### config.mk
export PLATFORM = asap7
export DESIGN_NAME = spi_slave_if
export DESIGN_NICKNAME = d
export VERILOG_FILES = /design/src/rtl/spi_slave_if.sv
export SDC_FILE = /design/constraint.sdc
export NUM_CORES = 1
export LEC_CHECK = 0
export BUFFER_PORTS_ARGS = -buffer_cell BUFx2_ASAP7_75t_R
export CELL_PAD_IN_SITES_DETAIL_PLACEMENT = 1
export CELL_PAD_IN_SITES_GLOBAL_PLACEMENT = 1
export CORE_UTILIZATION = 42
export CORNER = TC
export DETAILED_ROUTE_END_ITERATION = 10
export PLACE_DENSITY = 0.81
export SLEW_MARGIN = 20
export SYNTH_ARGS = -nofsm -noshare
export SYNTH_HDL_FRONTEND = slang
export SYNTH_SLANG_ARGS = --single-unit
### constraint.sdc
# times in ps, capacitances in fF
create_clock -name clk -period 260 [get_ports clk]
set_input_delay 26 -clock clk [delete_from_list [all_inputs] [get_ports clk]]
set_output_delay 26 -clock clk [all_outputs]
set_load 0.5 [all_outputs]
### src/rtl/spi_slave_if.sv
`default_nettype none
// ============================================================================
// Module   : spi_slave_if
// Purpose  : SPI slave for all four CPOL/CPHA modes. The SPI lines are
//            oversampled on clk. Received words are delivered over a
//            valid/ready handshake, and tx_data is serialised onto miso.
// Ports    : clk, rst          - system clock, synchronous active-high reset
//            cpol, cpha        - SPI mode, latched when cs falls
//            sclk, cs, mosi    - asynchronous SPI inputs (cs active-low)
//            miso, miso_oe     - slave data out and its tri-state enable
//            rx_data, rx_valid - received word and its valid flag
//            rx_ready          - consumer accept
//            rx_overrun        - pulse when an unconsumed word is overwritten
//            tx_data, tx_req   - transmit word; tx_req pulses while it is sampled
// Revision : 1.0 - initial release
// ============================================================================
module spi_slave_if #(
  parameter int DATA_WIDTH  = 8,
  parameter int SYNC_STAGES = 2
) (
  input  logic                  clk,
  input  logic                  rst,
  input  logic                  cpol,
  input  logic                  cpha,
  input  logic                  sclk,
  input  logic                  cs,
  input  logic                  mosi,
  output logic                  miso,
  output logic                  miso_oe,
  output logic [DATA_WIDTH-1:0] rx_data,
  output logic                  rx_valid,
  input  logic                  rx_ready,
  output logic                  rx_overrun,
  input  logic [DATA_WIDTH-1:0] tx_data,
  output logic                  tx_req
);

  localparam int CNT_W = $clog2(DATA_WIDTH);
  localparam logic [CNT_W-1:0] c_last_bit = CNT_W'(DATA_WIDTH - 1);

  typedef enum logic [0:0] {
    ST_IDLE   = 1'b0,
    ST_ACTIVE = 1'b1
  } state_t;

  state_t                  r_state;
  state_t                  w_next_state;
  logic [SYNC_STAGES-1:0]  r_sclk_sync;
  logic [SYNC_STAGES-1:0]  r_cs_sync;
  logic [SYNC_STAGES-1:0]  r_mosi_sync;
  logic                    r_sclk_d;
  logic                    r_cs_d;
  logic [SYNC_STAGES:0]    r_flush;
  logic                    r_armed;
  logic                    r_cpol;
  logic                    r_cpha;
  logic [CNT_W-1:0]        r_bit_cnt;
  logic [DATA_WIDTH-1:0]   r_rx_sh;
  logic [DATA_WIDTH-1:0]   r_tx_sh;
  logic                    r_skip;
  logic                    r_reload;
  logic                    r_done;

  logic w_sclk_s, w_cs_s, w_mosi_s;
  logic w_rise, w_fall, w_sample_edge, w_shift_edge;
  logic w_cs_fall, w_start, w_do_sample, w_do_shift;

  assign w_sclk_s = r_sclk_sync[SYNC_STAGES-1];
  assign w_cs_s   = r_cs_sync[SYNC_STAGES-1];
  assign w_mosi_s = r_mosi_sync[SYNC_STAGES-1];

  assign w_rise = w_sclk_s & ~r_sclk_d;
  assign w_fall = ~w_sclk_s & r_sclk_d;

  // Sample on the leading edge for CPHA=0 and on the trailing edge for CPHA=1,
  // which reduces to rising when cpol == cpha.
  assign w_sample_edge = (r_cpol == r_cpha) ? w_rise : w_fall;
  assign w_shift_edge  = (r_cpol == r_cpha) ? w_fall : w_rise;

  // The synchronisers reset to the cs idle level, so for a few cycles after
  // reset w_cs_s shows a high that never existed on the pin. A frame may start
  // only after the chain has flushed and a genuine high has been seen.
  assign w_cs_fall = r_armed & r_cs_d & ~w_cs_s;

  always_ff @(posedge clk) begin
    if (rst) begin
      r_state <= ST_IDLE;
    end else begin
      r_state <= w_next_state;
    end
  end

  always_comb begin
    w_next_state = r_state;
    w_start      = 1'b0;
    w_do_sample  = 1'b0;
    w_do_shift   = 1'b0;
    case (r_state)
      ST_IDLE: begin
        if (w_cs_fall) begin
          w_next_state = ST_ACTIVE;
          w_start      = 1'b1;
        end
      end
      ST_ACTIVE: begin
        if (w_cs_s) begin
          w_next_state = ST_IDLE;
        end else begin
          w_do_sample = w_sample_edge;
          w_do_shift  = w_shift_edge;
        end
      end
      default: w_next_state = ST_IDLE;
    endcase
    miso_oe = (r_state == ST_ACTIVE);
    miso    = (r_state == ST_ACTIVE) & r_tx_sh[DATA_WIDTH-1];
    // tx_data is sampled at the cs fall and at the first shift edge after
    // each word wraps.
    tx_req  = w_start | (w_do_shift & r_reload & ~r_skip);
  end

  always_ff @(posedge clk) begin
    if (rst) begin
      r_sclk_sync <= '0;
      r_cs_sync   <= '1;
      r_mosi_sync <= '0;
      r_sclk_d    <= 1'b0;
      r_cs_d      <= 1'b1;
      r_flush     <= '0;
      r_armed     <= 1'b0;
      r_cpol      <= 1'b0;
      r_cpha      <= 1'b0;
      r_bit_cnt   <= '0;
      r_rx_sh     <= '0;
      r_tx_sh     <= '0;
      r_skip      <= 1'b0;
      r_reload    <= 1'b0;
      r_done      <= 1'b0;
      rx_data     <= '0;
      rx_valid    <= 1'b0;
      rx_overrun  <= 1'b0;
    end else begin
      r_sclk_sync <= {r_sclk_sync[SYNC_STAGES-2:0], sclk};
      r_cs_sync   <= {r_cs_sync[SYNC_STAGES-2:0], cs};
      r_mosi_sync <= {r_mosi_sync[SYNC_STAGES-2:0], mosi};
      r_sclk_d    <= w_sclk_s;
      r_cs_d      <= w_cs_s;
      r_flush     <= {r_flush[SYNC_STAGES-1:0], 1'b1};
      r_armed     <= r_armed | (r_flush[SYNC_STAGES] & w_cs_s);
      r_done      <= 1'b0;

      if (w_start) begin
        r_cpol    <= cpol;
        r_cpha    <= cpha;
        r_tx_sh   <= tx_data;
        // With CPHA=1 the MSB is already on miso, so the first shift edge
        // only confirms it.
        r_skip    <= cpha;
        r_reload  <= 1'b0;
        r_bit_cnt <= '0;
      end else if ((r_state == ST_ACTIVE) && w_cs_s) begin
        // Frame aborted or finished: any partial word is dropped.
        r_bit_cnt <= '0;
        r_skip    <= 1'b0;
        r_reload  <= 1'b0;
      end else begin
        if (w_do_sample) begin
          r_rx_sh <= {r_rx_sh[DATA_WIDTH-2:0], w_mosi_s};
          if (r_bit_cnt == c_last_bit) begin
            r_bit_cnt <= '0;
            r_done    <= 1'b1;
            r_reload  <= 1'b1;
          end else begin
            r_bit_cnt <= r_bit_cnt + CNT_W'(1);
          end
        end
        if (w_do_shift) begin
          if (r_skip) begin
            r_skip <= 1'b0;
          end else if (r_reload) begin
            r_tx_sh  <= tx_data;
            r_reload <= 1'b0;
          end else begin
            r_tx_sh <= {r_tx_sh[DATA_WIDTH-2:0], 1'b0};
          end
        end
      end

      // Word delivery is one cycle behind the final sample so that the
      // completed shifter contents are stable when copied.
      rx_overrun <= 1'b0;
      if (r_done) begin
        rx_data    <= r_rx_sh;
        rx_valid   <= 1'b1;
        rx_overrun <= rx_valid & ~rx_ready;
      end else if (rx_valid && rx_ready) begin
        rx_valid <= 1'b0;
      end
    end
  end

endmodule
`default_nettype wire

==> results.md, run 1 <==
- Worst setup margin: -29.7 ps
- Cell area power density: approximately 9700 nW/um^2
- CORE AREA: around 66 um^2
- TritonRoute pass-1 iters: 3
- Synth cell types: 25
- Root Buffer: BUFx2
- ANT nets after route: 0
- First-pass GRT wire length: around 750 um
- Synth Net Count: roughly 210
- WP data arrival: roughly 260 ps
- Fill count: approximately 440
- YS warnings: 1
- Final Hold Vio Count: 0
- Post-Syn Area: about 29 um^2
- Nets: roughly 270
- Commonest non-fill, non-tap cell in the layout: BUFx2
- Worst relative slew slack: between 50% and 60%
- Critical path class: flip-flop to output port
- Vias in the first global route: between 1500 and 2000
- Startpoint types: flip-flop
- Detailed Route WL: roughly 440 um
- Via density: 5.82
- Worst Path Max Fanout: 3
- DRC: 0
- CTS tree: done
- Crit end category: output port
- Wire length on M3: 207 um
- Period utilization: 111%
- Initial Utilization: between 40% and 50%
- Most frequent cells in the layout: BUFx2 (49), DFFHQNx1 (47), NAND2x1 (28)
- Top sig layer: M5
- Status: finished with violations
- Syn Inst Count: between 150 and 200
- Synth-to-Final Area Change: 21.8%
- Total gr overflow: 0
- RSZ-0062 raised after global routing: yes
- Failing checks: negative setup slack
- IO Count: 29
- Tmin final: about 290 ps
- Row cnt: 30
- Max-cap violations: 0
- Routability Congestion: 0.499
- Routed wl M4: a little under 30 um
- Final Max Slew Viols: 0
- Sequential share of the synthesized area: between 40% and 50%
- R2r setup slk: -29 ps
- Worst-case clock buffer depth: 2
- Die area: ~100 um^2
- Mean post-synth cell area: 0.146 um^2
- Final Util: between 50% and 60%
- Largest net degree at the start of global routing: 24
- CTS Buf Count: 5
- Die span in x: 10.2 um
- Final setup fails: 10
- Sink Count: 47
- Inst Count DP: approximately 280
- Clk_skew: 5.77 ps
- Die Y-Extent: about 10 um
- Hpwl dp: just over 300 um
- M2 Wirelength: 181 um
- Clock slew seen by the registers of the worst setup and hold paths: around 44 ps
- Highest clock rate: 3450 MHz
- Max IR drop VDD: approximately 2.9 mV
- Ratio of cells with drive above 1 in the final layout: between 40% and 50%
- First DRT Iteration DRCs: 28
- Req. time, crit path: about 230 ps
- Layout Cells excl Fill: 311
- Setup TNS: -258 ps
- Worst-Skew Late Latency: 57 ps
- WL/cell: approximately 1.4 um
- IO Port Bufs: 28
- Async SR Flop Fraction: 0%
- Min-delay worst type: input port to flip-flop
- Slew @ Worst Pin: 143 ps
- Worst slack at placement: around 3.5 ps
- Total number of vias: 1811
- Yosys reg bits: 47
- Post-synth top flop: DFFHQNx1
- Total GRT Usage: 5.68%
- Htree depth: 2
- Antenna cells: 0
- Leak pwr: roughly 35 nW
through the flow:
stage | hold slack [ps] | total power, W | cell area [um^2]
after detailed placement | 47.1 | 0.000242 | 31.8
after global placement | 45.9 | 0.000241 | 31.8
after CTS | 0.251 | 0.000338 | 34.1
after floorplan | 32.0 | 0.000236 | 28.5
after global routing | 1.45 | 0.000345 | 34.8
final | 5.56 | 0.000336 | 34.8
cell type report:
| type | instances | area [um^2] | area share, % |
|---|---|---|---|
| clock inverters | 2 | 0.204 | 0.587 |
| flip-flops and latches | 47 | 13.7 | 39.4 |
| multi-input cells | 111 | 12.5 | 36.0 |
| repair buffers | 59 | 5.00 | 14.4 |
| well taps | 60 | 1.75 | 5.03 |
| inverters | 26 | 1.15 | 3.31 |
| clock buffers | 6 | 0.437 | 1.26 |
final timing paths:
kind / start / to / cells past startpoint
setup / recovery: r_cpol / tx_req / 5
hold / removal: rx_ready / rx_valid / 4
setup reg to reg: r_cpol / r_tx_sh[5] / 8
hold reg to reg: r_cs_sync[0] / r_cs_sync[1] / 1
repair_timing:
action / in CTS / in global routing
endpoints found under the hold margin: 13 / 1
setup endpoints to repair: 8 / 10
setup buffers: 4 / 5
hold buffers: 15 / 1
pin swaps: 3 / 12
gates resized for setup: 7 / 6
cells in the mapped netlist, types with 2 or more instances:
cell type,count,area share (%)
AND2x2,5,1.5
AND3x1,7,2.1
AO21x1,3,0.92
AOI211x1,7,4.3
BUFx2,7,1.8
BUFx3,2,0.61
BUFx6f,2,1.0
DFFHQNx1,47,48
INVx1,25,3.8
NAND2x1,28,8.6
NOR2x1,12,3.7
OA211x2,23,9.4
OA21x2,6,2.1
OA221x2,6,4.9
OAI21x1,4,1.6
OR2x2,3,0.92
registers in the layout, summed over array words and instances, names as in the netlist, 2 cells and up:
signal	count
r_rx_sh	8
r_bit_cnt	3
r_cs_sync	2
rx_data	8
r_mosi_sync	2
r_tx_sh	8
r_flush	3
r_sclk_sync	2
critical path, stage by stage (launching register included):
cell and delay, ps:
DFFHQNx1 74, XOR2x1 35, AND3x1 24, OA211x2 34, AO21x1 22, BUFx3 18
where the power goes:
| group | leakage, nW | internal, W | total (W) | switching (W) |
|---|---|---|---|---|
| Sequential | 10.3 | 0.000214 | 0.000216 | 0.00000200 |
| Combinational | 23.7 | 0.0000105 | 0.0000197 | 0.00000918 |
| Clock | 0.665 | 0.0000286 | 0.000100 | 0.0000716 |
| Total | 34.7 | 0.000254 | 0.000336 | 0.0000827 |
kinds of logic after synthesis:
group,Yosys count,share of synthesized area [%]
DFF,47,48.0
and+or+nand+nor,58,18.0
AOI/OAI and AO/OA,50,23.8
xor gates and xnor gates,3,1.79
buffers and inverters,38,8.38
layer usage:
layer	global-route usage (%)	vias up
M7	0	-
M6	0	0
M5	2.46	0
M4	2.72	22
M3	11.0	63
M2	11.6	968
M1	-	758
Note: power is estimated with default switching activity, not from simulation.
==> inputs of run 2 (changes only) <==
CORE_ASPECT_RATIO = 1.4   (was not set)
CTS_CLUSTER_SIZE = 16   (was not set)
PLACE_DENSITY = 0.76   (was 0.81)
==> run 2 against run 1 <==
- first-iteration DRC count is 68% higher
- total power is 5.1% higher
- the run still ends with negative setup slack unresolved
- global-route usage is 0.081 points lower
- sequential cell count stayed put
- final cell count is 2.6% higher
- fmax is 0.94% lower
- clock power is 17% higher
- hold slack better by 1.8 ps
- register-to-register slack hardly changed
- routed wire length is 2.7% higher
- die area is 0.44% higher
- non-clock buffer count is 2 lower
==> results.md, run 2 (synthesis gave the netlist of run 1 again) <==
- Via density: 5.46 (-6.3%)
- Antenna cells: 0 (unchanged)
- WL/cell: 1.42 um (+0.15%)
- IO Port Bufs: 28 (unchanged)
- Min-delay worst type: input port to flip-flop
- CORE AREA: 65.3 um^2 (-1.8%)
- Worst setup margin: -32.4 ps (-2.75 ps)
- Routed wl M4: 31 um (+6.9%)
- WP data arrival: 266 ps (+3 ps)
- Final setup fails: 10 (unchanged)
- Ratio of cells with drive above 1 in the final layout: 45.0% (-0.84 points)
- Vias in the first global route: 1823 (+0.66%)
- Startpoint types: flip-flop
- Worst-case clock buffer depth: 2 (unchanged)
- Period utilization: 112% (+1.1 points)
- Worst-Skew Late Latency: 57 ps (about the same)
- M2 Wirelength: 171 um (-5.5%)
- DRC: 0 (unchanged)
- RSZ-0062 raised after global routing: yes
- Root Buffer: BUFx2
- Max IR drop VDD: 3.02 mV (+3.8%)
- Commonest non-fill, non-tap cell in the layout: BUFx2
- Nets: 264 (-0.75%)
- Largest net degree at the start of global routing: 19 (-21%)
- Inst Count DP: 287 (+2.9%)
- Worst relative slew slack: 56.1% (+0.90 points)
- Clk_skew: 6.57 ps (+0.799 ps)
- Cell area power density: 10100 nW/um^2 (+4.2%)
- Final instance area: 35.1 um^2 (+0.84%)
- Total GRT Usage: 5.60% (-0.081 points)
- First-pass GRT wire length: 760 um (+0.80%)
- Hpwl dp: 316 um (+2.6%)
- IO Count: 29 (unchanged)
- Final Max Slew Viols: 0 (unchanged)
- Fill count: 444 (unchanged)
- Sink Count: 47 (unchanged)
- Die area: 105 um^2 (+0.44%)
- Worst slack at placement: 2.98 ps (-0.482 ps)
- Req. time, crit path: 234 ps (about the same)
- Highest clock rate: 3420 MHz (-0.94%)
- Die span in x: 8.97 um (-12%)
- TritonRoute pass-1 iters: 3 (unchanged)
- Total number of vias: 1741 (-3.9%)
- Row cnt: 35 (+17%)
- Synth-to-Final Area Change: 22.8%
- CTS Buf Count: 5 (unchanged)
- Total gr overflow: 0 (unchanged)
- Placed inst area: 32.0 um^2 (+0.73%)
- Failing checks: negative setup slack
- Layout Cells excl Fill: 319 (+2.6%)
- Routability Congestion: 0.492 (-1.5%)
- Final Hold Vio Count: 0 (unchanged)
- Slew @ Worst Pin: 140 ps (-2.89 ps)
- Top Registers: r_rx_sh (8), r_tx_sh (8), rx_data (8)
- Wire length on M3: 233 um (+13%)
- Crit end category: output port
- Worst Path Max Fanout: 3 (unchanged)
- Most frequent cells in the layout: BUFx2 (49), DFFHQNx1 (47), NAND2x1 (28)
- Critical path class: flip-flop to output port
- Tmin final: 292 ps (+2.75 ps)
- ANT nets after route: 0 (unchanged)
- Tot Pwr: 0.000353 W (+5.1%)
- CTS tree: done
- Initial Utilization: 43.7% (+0.77 points)
- Max-cap violations: 0 (unchanged)
- Die Y-Extent: 11.8 um (+15%)
- Status: finished with violations
- Detailed Route WL: 453 um (+2.7%)
- Final Util: 53.7% (+1.4 points)
- Leak pwr: 33.9 nW (-2.2%)
- Clock slew seen by the registers of the worst setup and hold paths: 45 ps (about the same)
- First DRT Iteration DRCs: 47 (+68%)
- Htree depth: 2 (unchanged)
run 2: final timing paths:
| kind | start | endpoint | slack [ps] | depth (start not counted) |
|---|---|---|---|---|
| worst max register to register | r_cpha | r_tx_sh[1] | -27 | 8 |
| worst min-delay path | rx_ready | rx_valid | 7 | 4 |
| worst min register to register | r_cs_sync[0] | r_cs_sync[1] | 44 | 1 |
| worst max-delay path | r_cpha | tx_req | -32 | 5 |
run 2: timing repair:
action                                  4_1_cts  5_1_grt
hold buffers                                 17        0
endpoints found under the hold margin        15        0
endpoints found under the setup margin        8        9
pin swaps                                     4       10
gates resized for setup                       1        2
gates cloned                                  0        0
setup buffers                                 3        4
run 2: area by class of cell:
class                      count  area, um^2  share of cell area [%]
clock buffer                   7       0.685                    1.96
clock inverter                 1       0.321                   0.915
inverter                      26        1.15                    3.29
multi-input combinational    111        12.5                    35.5
sequential                    47        13.7                    39.1
tap                           70        2.04                    5.82
timing repair buffer          57        4.69                    13.4
run 2: worst max-delay path, cell delays in order, from the launching register on:
cell and delay [ps]:
DFFHQNx1 77, XNOR2x1 32, AND3x1 31, OA211x2 30
AO21x1 21, BUFx3 17
run 2: through the flow:
stage               hold WS [ps]  setup TNS, ps
floorplan                   32.0              0
global placement            46.0              0
detailed placement          46.3              0
CTS                         3.60           -127
global route                2.19           -312
finish                      7.37           -231
run 2: power by group:
| group | leakage (nW) | internal [W] | total (W) | switching, W |
|---|---|---|---|---|
| clock network | 0.927 | 0.0000457 | 0.000117 | 0.0000711 |
| logic | 22.7 | 0.0000106 | 0.0000200 | 0.00000937 |
| registers | 10.3 | 0.000214 | 0.000216 | 0.00000203 |
| total | 33.9 | 0.000271 | 0.000353 | 0.0000825 |
run 2: metal layers:
layer	up-vias	part of all wire (%)	global-route usage, %
M1	755	-	-
M2	913	38	10.9
M3	56	51	11.9
M4	17	6.8	2.43
M5	0	3.8	2.07
M6	0	0	0
M7	-	0	0
==> inputs of run 3 (changes only) <==
CTS_BUF_LIST = BUFx16f_ASAP7_75t_R   (was not set)
==> run 3 against run 2 <==
- clock skew down 4.1 ps
- via count decreased by 3.7%
- routed wire length is 5.3% lower
- clock power up 91%
- largest power group is now clock
- design area decreased by 1.6%
- critical path depth unchanged
- count of clock-buffer cells in the layout decreased by 2
- utilization is 0.85 points lower
- critical path type unchanged
- the run still ends with negative setup slack unresolved
- largest cell class unchanged
- register-to-register slack gained 20 ps
- final cell count decreased by 6.3%
- combinational power down 23%
- sequential power increased by 2%
==> results.md, run 3 (synthesis gave the netlist of run 1 again) <==
- Status: finished with violations
- Failing checks: negative setup slack
- TritonRoute pass-1 iters: 2 (-1)
- Hold depth: 2 (-2)
- GR Util M4: 2.27% (-0.16 points)
- Period utilization: 103% (-9.1 points)
- Max-cap violations: 0 (unchanged)
- CTS tree: done
- Clk_skew: 2.49 ps (-4.09 ps)
- Worst-Skew Late Latency: 40 ps (-17 ps)
- Switching share of total power: 20.7% (-2.6 points)
- ANT nets after route: 0 (unchanged)
- Slew @ Worst Pin: 141 ps (+0.235 ps)
- DRC: 0 (unchanged)
- Final Max Slew Viols: 0 (unchanged)
- Commonest non-fill, non-tap cell in the layout: DFFHQNx1
- CORE AREA: 65.3 um^2 (unchanged)
- Sink Count: 47 (unchanged)
- Worst-case clock buffer depth: 2 (unchanged)
- RSZ-0062 raised after global routing: yes
- IO Count: 29 (unchanged)
- Global route hottest layer: M3
- Total GRT Usage: 5.42% (-0.17 points)
- Htree depth: 2 (unchanged)
- Worst setup margin: -8.85 ps (+23.6 ps)
- Total gr overflow: 0 (unchanged)
- Leak pwr: 33.6 nW (-0.85%)
- Clk pwr share: 48.5% (+15 points)
- Fin Hold WS: 5.82 ps (-1.56 ps)
- Total number of vias: 1677 (-3.7%)
- Cell area power density: 13300 nW/um^2 (+32%)
- FF-to-FF path depth: 7 (-1)
- Die Y-Extent: 11.8 um (unchanged)
- Final Util: 52.8% (-0.85 points)
- Routability Congestion: 0.492 (unchanged)
- GR Util M2: 10.9% (+0.068 points)
- Vias in the first global route: 1743 (-4.4%)
- Root Buffer: BUFx16f
- Most frequent cells in the layout: DFFHQNx1 (47), NAND2x1 (28), BUFx2 (27)
- Top Registers: r_rx_sh (8), r_tx_sh (8), rx_data (8)
- Reg power frac: 48.2% (-13 points)
- Cell Int Power: 0.000364 W (+34%)
- Worst slack at placement: 2.98 ps (unchanged)
- Crit end category: output port
- Final instance area: 34.5 um^2 (-1.6%)
- Die span in x: 8.97 um (unchanged)
- CTS Buf Count: 5 (unchanged)
- Die area: 105 um^2 (unchanged)
- M3 Use GR: 11.2% (-0.71 points)
- Detailed Route WL: 429 um (-5.3%)
- Worst relative slew slack: 56.0% (-0.074 points)
- IO Port Bufs: 28 (unchanged)
- Via density: 5.61 (+2.8%)
- First-pass GRT wire length: 737 um (-3.0%)
- Req. time, crit path: 234 ps (about the same)
- Highest clock rate: 3720 MHz (+8.8%)
- Row cnt: 35 (unchanged)
- Fill count: 430 (-3.2%)
- Min-delay worst type: input port to flip-flop
- Max IR drop VDD: 5.55 mV (+84%)
- Largest net degree at the start of global routing: 19 (unchanged)
- Layout Cells excl Fill: 299 (-6.3%)
- Nets: 244 (-7.6%)
- First DRT Iteration DRCs: 28 (-40%)
- Placed inst area: 32.0 um^2 (unchanged)
- Final Hold Vio Count: 0 (unchanged)
- WP data arrival: 243 ps (-24 ps)
- Ratio of cells with drive above 1 in the final layout: 40.6% (-4.4 points)
- Worst Path Max Fanout: 3 (unchanged)
- Hpwl dp: 316 um (unchanged)
- Switching power total: 0.0000950 W (+15%)
- Final setup fails: 8 (-2)
- Tmin final: 269 ps (-23.6 ps)
- Hold-fix buffers, CTS: 0 (-17)
- Synth-to-Final Area Change: 20.8%
- Inst Count DP: 287 (unchanged)
- WL/cell: 1.43 um (+1.0%)
- Antenna cells: 0 (unchanged)
- Initial Utilization: 43.7% (unchanged)
- Clock slew seen by the registers of the worst setup and hold paths: 12 ps (-33 ps)
- Startpoint types: flip-flop
- Gate power share: 3.3% (-2.4 points)
- Critical path class: flip-flop to output port
==> run 3: changes by cell type in the layout (fill, tap and decap cells not counted), sizes merged <==
cell  previous run  this run
BUF             64        42
INV             26        28
==> run 3: final timing paths <==
kind / startpoint / endpoint / slack (ps)
min: mosi / r_mosi_sync[0] / 6
min reg2reg: r_cs_sync[0] / r_cs_sync[1] / 46
max reg2reg: r_cpha / r_tx_sh[1] / -7
max: r_cpha / tx_req / -9
==> run 3: metal layers <==
layer,vias up,routed length [um]
M7,-,0
M5,0,15
M2,887,165
M1,715,-
M4,19,30
M3,56,217
M6,0,0
==> run 3: metrics by stage <==
stage | setup TNS, ps | power [W]
CTS | -41.8 | 0.000463
global route | -117 | 0.000469
floorplan | 0 | 0.000236
finish | -50.7 | 0.000459
detailed placement | 0 | 0.000242
global placement | 0 | 0.000242
==> run 3: cell type report <==
cell class / count / area, um^2 / share of cell area, %
clock inverters: 3 / 0.437 / 1.27
flip-flops and latches: 47 / 13.7 / 39.7
clock buffers: 5 / 1.60 / 4.65
repair buffers: 37 / 3.05 / 8.83
well taps: 70 / 2.04 / 5.92
inverters: 26 / 1.15 / 3.34
multi-input cells: 111 / 12.5 / 36.3
==> run 3: worst max-delay path, stage by stage (launching register included) <==
cell and delay, ps:
DFFHQNx1 68, XNOR2x1 32, AND3x1 32, OA211x2 32, AO21x1 21, BUFx3 17
==> run 3: repair_timing <==
action / CTS / global route
pin swaps: 4 / 3
gates resized for setup: 1 / 2
endpoints found under the setup margin: 1 / 9
setup buffers: 4 / 0
==> run 3: power by group through the flow <==
stage	clock [W]	sequential [W]	combinational (W)
global route	0.000232	0.000221	0.0000162
detailed placement	0	0.000226	0.0000154
CTS	0.000226	0.000221	0.0000155
finish	0.000223	0.000221	0.0000154
global placement	0	0.000226	0.0000152
floorplan	0	0.000226	0.00000995
